--- config.mk ---
export PLATFORM = asap7
export DESIGN_NAME = alu
export DESIGN_NICKNAME = d
export VERILOG_FILES = /design/src/rtl/alu.sv
export SDC_FILE = /design/constraint.sdc
export NUM_CORES = 1
export LEC_CHECK = 0
export CORE_MARGIN = 1.2
export CORE_UTILIZATION = 45
export CORNER = BC
export CTS_BUF_LIST = BUFx2_ASAP7_75t_R BUFx4_ASAP7_75t_R BUFx8_ASAP7_75t_R
export DETAILED_ROUTE_END_ITERATION = 8
export DONT_BUFFER_PORTS = 1
export PLACE_DENSITY = 0.67
export SYNTH_ARGS = -nofsm -noshare
export SYNTH_HDL_FRONTEND = slang
export SYNTH_SLANG_ARGS = --single-unit
--- constraint.sdc ---
# times in ps, capacitances in fF
create_clock -name clk -period 2180 [get_ports clk]
set_input_delay 109 -clock clk [delete_from_list [all_inputs] [get_ports clk]]
set_output_delay 109 -clock clk [all_outputs]
set_load 2 [all_outputs]
--- src/rtl/alu.sv ---
// -----------------------------------------------------------------------------
// alu
//   8-bit, 16-function registered arithmetic/logic unit.
//   A op B is evaluated combinationally from ALU_Sel, and the result and the
//   carry/status bit are registered. Outputs are valid one clock after the
//   operands and the select are applied. A new operation is accepted every
//   cycle, with no handshake.
//
// Ports
//   clk       in   1  clock, rising-edge active
//   rst       in   1  synchronous reset, active-high, has priority over all ops
//   A         in   8  operand A, unsigned
//   B         in   8  operand B, unsigned
//   ALU_Sel   in   4  operation select (all 16 codes are defined)
//   ALU_Out   out  8  registered result
//   CarryOut  out  1  registered carry / borrow / status bit
// -----------------------------------------------------------------------------
module alu (
  input  logic       clk,
  input  logic       rst,
  input  logic [7:0] A,
  input  logic [7:0] B,
  input  logic [3:0] ALU_Sel,
  output logic [7:0] ALU_Out,
  output logic       CarryOut
);

  typedef enum logic [3:0] {
    OP_ADD  = 4'd0,
    OP_SUB  = 4'd1,
    OP_MUL  = 4'd2,
    OP_DIV  = 4'd3,
    OP_SHL  = 4'd4,
    OP_SHR  = 4'd5,
    OP_ROL  = 4'd6,
    OP_ROR  = 4'd7,
    OP_AND  = 4'd8,
    OP_OR   = 4'd9,
    OP_XOR  = 4'd10,
    OP_NOR  = 4'd11,
    OP_NAND = 4'd12,
    OP_XNOR = 4'd13,
    OP_GT   = 4'd14,
    OP_EQ   = 4'd15
  } alu_op_e;

  alu_op_e     op_sel;
  logic [8:0]  sum_ext;
  logic [8:0]  diff_ext;
  logic [15:0] prod;
  logic [7:0]  quot;
  logic        div_by_zero;
  logic [7:0]  res_nxt;
  logic        carry_nxt;

  assign op_sel = alu_op_e'(ALU_Sel);

  // The 9th bit of the zero-extended subtraction is the borrow. It is set
  // exactly when A < B.
  assign sum_ext  = {1'b0, A} + {1'b0, B};
  assign diff_ext = {1'b0, A} - {1'b0, B};
  assign prod     = A * B;

  // The divisor is forced to 1 when B is zero, so the divider never sees a
  // zero operand. The result for that case is replaced below anyway.
  assign div_by_zero = (B == 8'h00);
  assign quot        = A / (div_by_zero ? 8'h01 : B);

  always_comb begin
    res_nxt   = 8'h00;
    carry_nxt = 1'b0;
    unique case (op_sel)
      OP_ADD: begin
        res_nxt   = sum_ext[7:0];
        carry_nxt = sum_ext[8];
      end
      OP_SUB: begin
        res_nxt   = diff_ext[7:0];
        carry_nxt = diff_ext[8];
      end
      OP_MUL: begin
        res_nxt   = prod[7:0];
        carry_nxt = |prod[15:8];
      end
      OP_DIV: begin
        res_nxt   = div_by_zero ? 8'hFF : quot;
        carry_nxt = div_by_zero;
      end
      OP_SHL: begin
        res_nxt   = {A[6:0], 1'b0};
        carry_nxt = A[7];
      end
      OP_SHR: begin
        res_nxt   = {1'b0, A[7:1]};
        carry_nxt = A[0];
      end
      OP_ROL:  res_nxt = {A[6:0], A[7]};
      OP_ROR:  res_nxt = {A[0], A[7:1]};
      OP_AND:  res_nxt = A & B;
      OP_OR:   res_nxt = A | B;
      OP_XOR:  res_nxt = A ^ B;
      OP_NOR:  res_nxt = ~(A | B);
      OP_NAND: res_nxt = ~(A & B);
      OP_XNOR: res_nxt = ~(A ^ B);
      OP_GT:   res_nxt = (A > B)  ? 8'h01 : 8'h00;
      OP_EQ:   res_nxt = (A == B) ? 8'h01 : 8'h00;
      default: begin
        res_nxt   = 8'h00;
        carry_nxt = 1'b0;
      end
    endcase
  end

  always_ff @(posedge clk) begin
    if (rst) begin
      ALU_Out  <= 8'h00;
      CarryOut <= 1'b0;
    end else begin
      ALU_Out  <= res_nxt;
      CarryOut <= carry_nxt;
    end
  end

endmodule

==> results of run 1 <==
[report_power, final]
part,switching [mW],internal (mW),total [mW],leakage (nW)
clock network,0.00210,0.00385,0.00596,0.272
logic,0.0482,0.0523,0.101,56.6
registers,0.000166,0.00721,0.00738,1.46
[worst min path at each step]
stage,startpoint,endpoint,slack [ps],depth (start not counted)
floorplan,rst,ALU_Out[3]$_SDFF_PP0_,105,1
global placement,rst,ALU_Out[3]$_SDFF_PP0_,106,1
detailed placement,rst,ALU_Out[3]$_SDFF_PP0_,106,1
CTS,rst,ALU_Out[3]$_SDFF_PP0_,69,1
global route,rst,ALU_Out[3]$_SDFF_PP0_,68,1
finish,rst,ALU_Out[3]$_SDFF_PP0_,69,1
[cells in the mapped netlist, drive strengths merged]
library cell	number	area, um2
AO211	5	1.166
AOI211	9	1.575
AO21	65	5.701
AO222	1	0.1750
AND5	1	0.1166
AOI21	9	1.050
OA31	2	0.4374
AND4	11	1.123
OR3	33	2.887
NAND3	7	1.254
AND2	68	5.949
BUF	58	4.666
MAJ	29	3.805
XOR2	15	2.420
OA22	2	0.2916
AO22	2	0.2624
AND3	27	2.391
AO221	14	2.056
OR5	8	0.9331
OA222	1	0.1750
AOI221	4	0.8165
NOR3	5	0.8019
AO31	4	0.9331
OA211	24	2.799
OA21	31	3.164
AOI22	2	0.2916
DFFHQN	9	2.624
XNOR2	56	9.025
FA	42	8.573
NOR2	26	2.274
AO33	1	0.1458
OA221	1	0.2333
AO32	10	1.166
OAI21	12	1.400
OR4	11	1.123
OR2	18	1.575
NAND2	45	3.995
OAI22	3	0.4374
INV	96	4.199
[cells by family (layout without fill, tap and decap cells)]
kind of cell | after synthesis | in the layout | share of synthesized area, %
adders and majority gates | 71 | 71 | 14.73
AOI/OAI and AO/OA | 202 | 202 | 28.90
buffers and inverters | 154 | 100 | 10.55
and+or+nand+nor | 260 | 260 | 29.07
DFF | 9 | 9 | 3.124
xor gates and xnor gates | 71 | 71 | 13.62
[flip-flops by register name, indices dropped and copies added (netlist names)]
name,count
CarryOut,1
ALU_Out,8
[layout make-up]
class	count	area, um2
Clock buffer	4	0.3791
Fill cell	995	101.1
Inverter	96	4.199
Multi-Input combinational cell	604	72.52
Sequential cell	9	2.624
Tap cell	100	2.916
[stage by stage]
step	setup WS (ps)	total power [mW]	instance area, um2
after floorplan	1188	0.1080	84.01
after global placement	1074	0.1081	82.26
after detailed placement	1062	0.1081	82.26
after CTS	1103	0.1142	82.64
after global routing	1059	0.1188	82.64
final	1090	0.1139	82.64
[per-layer routing]
layer	up-vias	global-route usage, %
M1	2440	-
M2	3718	22.49
M3	484	16.91
M4	14	1.576
M5	0	0.6869
M6	0	0
M7	-	0
==> flow_metrics.py, run 1 <==
metrics = {
    "placed_design": {
        "hpwl_um": 1433,
        "place_congestion": 0.6174,
        "place_inst": 809,
        "port_buffers": 0,
    },
    "routing": {
        "vias": 6656,
        "m3_length_um": 921,
        "routed-wl-m4_um": 234,
        "drt-m2-wl_um": 744,
        "wire_per_inst_um": 2.353,
        "highest_layer": "M5",
        "avgViaCountPerCell": 8.187,
        "wirelength_um": 1913,
        "ant_nets": 0,
        "remaining_drc_errors": 0,
        "firstDrtPassIters": 4,
        "drtIter0Drc": 189,
    },
    "finish": {
        "drive_gt1_share_pct": 37.03,
        "final_cells": 813,
        "areaGrowthSynthToFinish_pct": -1.631,
        "layout.cells.most_common": "INVx1",
        "fin_nets": 778,
        "antenna_cells": 0,
        "final_core_util_pct": 44.98,
        "mostFrequentLayoutCells": "96 x INVx1, 68 x AND2x2, 64 x AO21x1",
    },
    "setup_path": {
        "cp-start-kind": "primary input",
        "worst-path-max-fanout": 24,
        "critical_path.top_delay_family": "compound AO/OA/AOI/OAI gates",
        "cp.arrival_ps": 1117,
        "endpoint": "ALU_Out[0]$_SDFF_PP0_",
        "crit_required_ps": 2207,
        "crit_type": "in2reg",
        "path_buf_inv": 2,
        "slowest_stage": "AO221x1",
        "cpPeakStageDelay_ps": 61,
        "worstSetupStartpoint": "B[5]",
        "critPathCaptureType": "register",
        "crit_cells": 34,
    },
    "grt": {
        "grt_max_degree": 39,
        "grt_pass1_vias": 5795,
        "grt.total_usage_pct": 8.638,
        "overflow": 0,
        "grt_pass1_wl_um": 2998,
    },
    "clocking": {
        "cts_sinks": 9,
        "cts_root_buf": "BUFx4",
        "htree_levels": 1,
        "cts_tree": "built",
        "clkSlewWorstSetupHoldPaths_ps": 10,
        "clock_path_buffers": 2,
        "numCtsBuffers": 3,
        "cts_resized": 0,
        "postCtsSetupBuffers": 0,
        "ctsHoldBuffers": 0,
    },
    "timing": {
        "finalSetupViolCount": 0,
        "tightest_slew_ps": 117.9,
        "relSlewSlack_pct": 63.16,
        "finalHoldViolCount": 0,
        "fmax_mhz": 917.6,
        "timing.hold.ws_ps": 68.81,
        "tns_ps": 0,
        "fin_crit_sh_pct": 49.99,
        "rsz0062_at_grt": "false",
        "min_period_ps": 1090,
        "maxSlewViolCount": 0,
    },
    "yosys": {
        "yosysWarningCount": 1,
        "ys_ff_latch": 9,
        "synth_area_um2": 84.01,
        "synth-seq-area-share_pct": 3.124,
        "synth_cells": 767,
        "synth.distinct_cells": 49,
        "syn_avg_cell_area_um2": 0.1095,
        "synth_fp_nets": 831,
    },
    "floorplan": {
        "placementRows": 50,
        "die_x_um": 16.06,
        "die-area_um2": 258.0,
        "fp.dieH_um": 16.06,
        "core_um2": 183.7,
        "io_pins": 31,
        "start_util_pct": 45.73,
    },
    "flow_run": {
        "drv_cap": 0,
    },
    "power_and_ir_drop": {
        "peakVddDrop_v": 0.0006413,
        "powerDensity_nw_per_um2": 1378,
        "leakagePower_nw": 58.35,
    },
    "hold_path": {
        "hp-class": "in2reg",
    },
    "outcome": {
        "status": "complete, no violations",
    },
}
Note: power is estimated with default switching activity, not from simulation.
==> run 2, diff against run 1 <==
--- a/config.mk
+++ b/config.mk
@@ -11,7 +11,7 @@
 export CTS_BUF_LIST = BUFx2_ASAP7_75t_R BUFx4_ASAP7_75t_R BUFx8_ASAP7_75t_R
 export DETAILED_ROUTE_END_ITERATION = 8
 export DONT_BUFFER_PORTS = 1
-export PLACE_DENSITY = 0.67
+export PLACE_DENSITY = 0.69
 export SYNTH_ARGS = -nofsm -noshare
 export SYNTH_HDL_FRONTEND = slang
 export SYNTH_SLANG_ARGS = --single-unit
==> constraint.sdc (replaced) <==
# times in ps, capacitances in fF
create_clock -name clk -period 990 [get_ports clk]
set_input_delay 49.5 -clock clk [delete_from_list [all_inputs] [get_ports clk]]
set_output_delay 49.5 -clock clk [all_outputs]
set_load 2 [all_outputs]
==> run 2 against run 1 <==
- clock power up 120%
- via count down 0.29%
- non-clock buffer count up 7
- die area unchanged
- highest routed layer unchanged
==> flow_metrics.py, run 2 (synthesis results as in run 1) <==
metrics = {
    "outcome": {
        "status": "complete, no violations",
    },
    "finish": {
        "fin_nets": 785,
        "layout.cells.most_common": "INVx1",
        "largest_reg_flops": 8,
        "drive_gt1_share_pct": 37.64,
        "reg_top3": "ALU_Out (8), CarryOut (1)",
        "areaGrowthSynthToFinish_pct": -0.9025,
        "antenna_cells": 0,
        "mostFrequentLayoutCells": "96 x INVx1, 68 x AND2x2, 64 x AO21x1",
        "largest_register": "ALU_Out",
    },
    "floorplan": {
        "core_um2": 183.7,
        "die_x_um": 16.06,
        "io_pins": 31,
        "fp.dieH_um": 16.06,
        "placementRows": 50,
        "start_util_pct": 45.73,
        "die-area_um2": 258.0,
    },
    "timing": {
        "fmax_mhz": 1058,
        "min_period_ps": 945.1,
        "fin_crit_sh_pct": 95.47,
        "finalHoldViolCount": 0,
        "tns_ps": 0,
        "timing.final.ws_setup_ps": 44.86,
        "relSlewSlack_pct": 63.03,
        "rsz0062_at_grt": "false",
        "finalSetupViolCount": 0,
        "timing.hold.ws_ps": 9.516,
        "tightest_slew_ps": 118.3,
        "maxSlewViolCount": 0,
    },
    "routing": {
        "ant_nets": 0,
        "vias": 6637,
        "m3_length_um": 912,
        "remaining_drc_errors": 0,
        "wire_per_inst_um": 2.333,
        "drt-m2-wl_um": 732,
        "avgViaCountPerCell": 8.094,
        "routed-wl-m4_um": 257,
        "drtIter0Drc": 220,
        "wirelength_um": 1913,
        "firstDrtPassIters": 4,
    },
    "clocking": {
        "cts_root_buf": "BUFx4",
        "htree_levels": 1,
        "ctsHoldBuffers": 0,
        "cts_resized": 0,
        "clkSlewWorstSetupHoldPaths_ps": 10,
        "postCtsSetupBuffers": 0,
        "cts_sinks": 9,
        "numCtsBuffers": 3,
        "clock_path_buffers": 2,
        "cts_tree": "built",
    },
    "power_and_ir_drop": {
        "comb_power_share_pct": 88.4,
        "clkPwrFrac_pct": 5.2,
        "internal_power_mw": 0.1405,
        "peakVddDrop_v": 0.001235,
        "power_frac_seq_pct": 6.4,
        "leakagePower_nw": 58.94,
        "p_sw_mw": 0.1115,
        "swShare_pct": 44.25,
        "powerDensity_nw_per_um2": 3028,
        "power_mw": 0.2521,
    },
    "hold_path": {
        "hp-class": "in2reg",
    },
    "setup_path": {
        "critical_path.top_delay_family": "compound AO/OA/AOI/OAI gates",
        "slowest_stage": "OR4x1",
        "cpPeakStageDelay_ps": 52,
        "worst-path-max-fanout": 24,
        "crit_type": "in2reg",
        "crit_required_ps": 1017,
        "cp-start-kind": "primary input",
        "cpMostUsedCell": "AO21x1",
        "critPathCaptureType": "register",
        "path_buf_inv": 2,
        "cp.arrival_ps": 972,
    },
    "grt": {
        "grt.total_usage_pct": 8.723,
        "overflow": 0,
        "grt_pass1_vias": 5975,
        "grt_pass1_wl_um": 3036,
        "grt_max_degree": 39,
    },
    "placed_design": {
        "port_buffers": 0,
        "place_congestion": 0.6021,
        "dp_slack_ps": 16.88,
        "hpwl_um": 1444,
    },
    "flow_run": {
        "drv_cap": 0,
    },
}
[run 2: cell count changes in the layout (fill, tap and decap cells not counted)]
cell / delta
BUFx3: +7
[run 2: routing by layer]
metal	track usage, %	part of all wire, %	vias to the layer above
M6	0	0	0
M7	0	0	-
M3	17.13	48	466
M1	-	-	2455
M2	22.30	38	3693
M4	2.221	13	23
M5	0.4215	0.58	0
[run 2: area by class of cell]
class                      count  area, um2
sequential                     9      2.624
tap                          100      2.916
clock buffer                   4     0.3791
inverter                      96      4.199
multi-input combinational    604      72.52
fill                         957      100.5
timing repair buffer           7     0.6124
[run 2: path summary, 6_finish.rpt]
check / startpoint / to / cells after the start
max: B[5] / ALU_Out[0]$_SDFF_PP0_ / 34
min: rst / ALU_Out[3]$_SDFF_PP0_ / 1
[run 2: power groups by stage]
stage	logic, mW	registers, mW	clock network [mW]
floorplan	0.221	0.0166	0
global placement	0.222	0.0166	0
detailed placement	0.223	0.0166	0
CTS	0.223	0.0163	0.0131
global route	0.233	0.0163	0.0136
finish	0.223	0.0163	0.0130
[run 2: through the flow]
stage,cells,instance area (um2),utilization [%]
floorplan,767,84.01,-
CTS,820,83.25,45.32
global placement,816,82.87,45.11
finish,820,83.25,45.32
global route,820,83.25,45.32
detailed placement,816,82.87,45.11
==> run 3, diff against run 2 <==
==> constraint.sdc (replaced) <==
# times in ps, capacitances in fF
create_clock -name clk -period 800 [get_ports clk]
set_input_delay 40 -clock clk [delete_from_list [all_inputs] [get_ports clk]]
set_output_delay 40 -clock clk [all_outputs]
set_load 2 [all_outputs]
==> run 3 against run 2 <==
- via count rose by 3.2%
- first-iteration DRC count shrank 12%
- clock power rose by 24%
- critical endpoint unchanged
==> flow_metrics.py, run 3 (synthesis results as in run 1) <==
metrics = {
    "outcome": {
        "status": "complete, no violations",
    },
    "finish": {
        "final_cells": 860,
        "layout.cells.most_common": "INVx1",
        "reg_top3": "ALU_Out (8), CarryOut (1)",
        "antenna_cells": 0,
        "areaGrowthSynthToFinish_pct": 3.558,
        "drive_gt1_share_pct": 41.18,
        "largest_reg_flops": 8,
        "mostFrequentLayoutCells": "95 x INVx1, 67 x AND2x2, 64 x AO21x1",
        "fin_nets": 825,
        "largest_register": "ALU_Out",
    },
    "clocking": {
        "postCtsSetupBuffers": 0,
        "numCtsBuffers": 3,
        "htree_levels": 1,
        "cts_tree": "built",
        "cts_sinks": 9,
        "cts_root_buf": "BUFx4",
        "clock_path_buffers": 2,
        "clkSlewWorstSetupHoldPaths_ps": 10,
    },
    "power_and_ir_drop": {
        "powerDensity_nw_per_um2": 3703,
        "clkPwrFrac_pct": 5.0,
        "leakagePower_nw": 63.01,
        "peakVddDrop_v": 0.001611,
        "comb_power_share_pct": 88.8,
        "swShare_pct": 43.58,
        "p_sw_mw": 0.1404,
        "internal_power_mw": 0.1817,
        "power_frac_seq_pct": 6.2,
    },
    "setup_path": {
        "slowest_stage": "OR4x2",
        "crit_required_ps": 827,
        "critPathCaptureType": "register",
        "crit_type": "in2reg",
        "cp.arrival_ps": 800,
        "cpMostUsedCell": "AO21x1",
        "cpPeakStageDelay_ps": 38,
        "worst-path-max-fanout": 26,
        "cp-start-kind": "primary input",
    },
    "routing": {
        "wirelength_um": 1974,
        "ant_nets": 0,
        "remaining_drc_errors": 0,
        "drtIter0Drc": 194,
        "vias": 6847,
        "wire_per_inst_um": 2.295,
        "drt-m2-wl_um": 715,
        "avgViaCountPerCell": 7.962,
        "routed-wl-m4_um": 290,
        "firstDrtPassIters": 4,
        "m3_length_um": 956,
    },
    "placed_design": {
        "dp_slack_ps": -12.51,
        "place_congestion": 0.6038,
        "place_inst": 855,
        "hpwl_um": 1492,
        "port_buffers": 0,
    },
    "timing": {
        "finalHoldViolCount": 0,
        "maxSlewViolCount": 0,
        "tightest_slew_ps": 115.6,
        "relSlewSlack_pct": 63.88,
        "rsz0062_at_grt": "false",
        "min_period_ps": 773.1,
        "timing.final.ws_setup_ps": 26.93,
        "finalSetupViolCount": 0,
        "fin_crit_sh_pct": 96.63,
        "fmax_mhz": 1294,
    },
    "floorplan": {
        "start_util_pct": 45.73,
        "die_x_um": 16.06,
        "io_pins": 31,
        "die-area_um2": 258.0,
        "core_um2": 183.7,
        "placementRows": 50,
        "fp.dieH_um": 16.06,
    },
    "grt": {
        "grt_pass1_vias": 6134,
        "overflow": 0,
        "grt.total_usage_pct": 9.002,
        "grt_pass1_wl_um": 3118,
        "grt_max_degree": 39,
    },
    "hold_path": {
        "hp-class": "in2reg",
    },
    "flow_run": {
        "drv_cap": 0,
    },
}
==> run 3: changes by cell type in the layout (fill, tap and decap cells not counted) <==
cell,before,now
BUFx3,7,43
BUFx6f,0,3
AND2x2,68,67
AND2x4,0,1
BUFx2,1,2
INVx1,96,95
INVx2,0,1
OR4x1,11,10
OR4x2,0,1
==> run 3: path summary, 6_finish.rpt <==
kind                  startpoint                     to  slack (ps)  depth (start not counted)
worst max-delay path        B[4]  ALU_Out[0]$_SDFF_PP0_          27                         37
worst min-delay path  ALU_Sel[2]    CarryOut$_SDFF_PP0_          10                          2
==> run 3: through the flow <==
stage | instance area, um2 | hold slack (ps) | util, % | setup TNS, ps | power, mW
after floorplan | 84.23 | 36.32 | - | -154.0 | 0.2945
after global routing | 87.00 | 9.667 | 47.36 | 0 | 0.3360
after CTS | 86.91 | 0.1509 | 47.31 | 0 | 0.3228
final | 87.00 | 10.08 | 47.36 | 0 | 0.3222
after global placement | 86.53 | 36.64 | 47.10 | -2.132 | 0.3051
after detailed placement | 86.53 | 36.72 | 47.10 | -12.51 | 0.3063
==> run 3: worst max-delay path, delay by kind of cell <==
| kind | cells | cell delay, ps |
|---|---|---|
| and+or+nand+nor | 8 | 168 |
| xor gates and xnor gates | 4 | 87 |
| buffers and inverters | 5 | 80 |
| AOI/OAI and AO/OA | 17 | 349 |
| adders and majority gates | 3 | 66 |
==> run 3: final cells by class <==
| cell class | count | area [um2] |
|---|---|---|
| clock buffers | 4 | 0.3791 |
| repair buffers | 47 | 4.272 |
| inverters | 96 | 4.214 |
| fillers | 987 | 96.71 |
| well taps | 100 | 2.916 |
| multi-input cells | 604 | 72.59 |
| flip-flops and latches | 9 | 2.624 |
==> run 3: what timing repair did <==
action / 4_1_cts / 5_1_grt
resized for setup: 0 / 1
hold endpoints to repair: 0 / 1
setup endpoints to repair: 0 / 1
hold buffers: 0 / 1
==> run 3: power groups by stage <==
| stage | registers (mW) | clock network, mW | logic, mW |
|---|---|---|---|
| 4_1_cts | 0.0201 | 0.0163 | 0.286 |
| 3_5_place_dp | 0.0206 | 0 | 0.286 |
| 2_1_floorplan | 0.0206 | 0 | 0.274 |
| 3_3_place_gp | 0.0206 | 0 | 0.284 |
| 6_report | 0.0201 | 0.0161 | 0.286 |
| 5_1_grt | 0.0201 | 0.0170 | 0.299 |
==> run 3: routing by layer <==
layer  global-route usage, %  up-vias  part of all wire, %
M7                         0        -                    0
M6                         0        0                    0
M5                    0.5464        0                 0.56
M4                     2.236       26                   15
M3                     18.26      543                   48
M2                     22.28     3741                   36
M1                         -     2537                    -
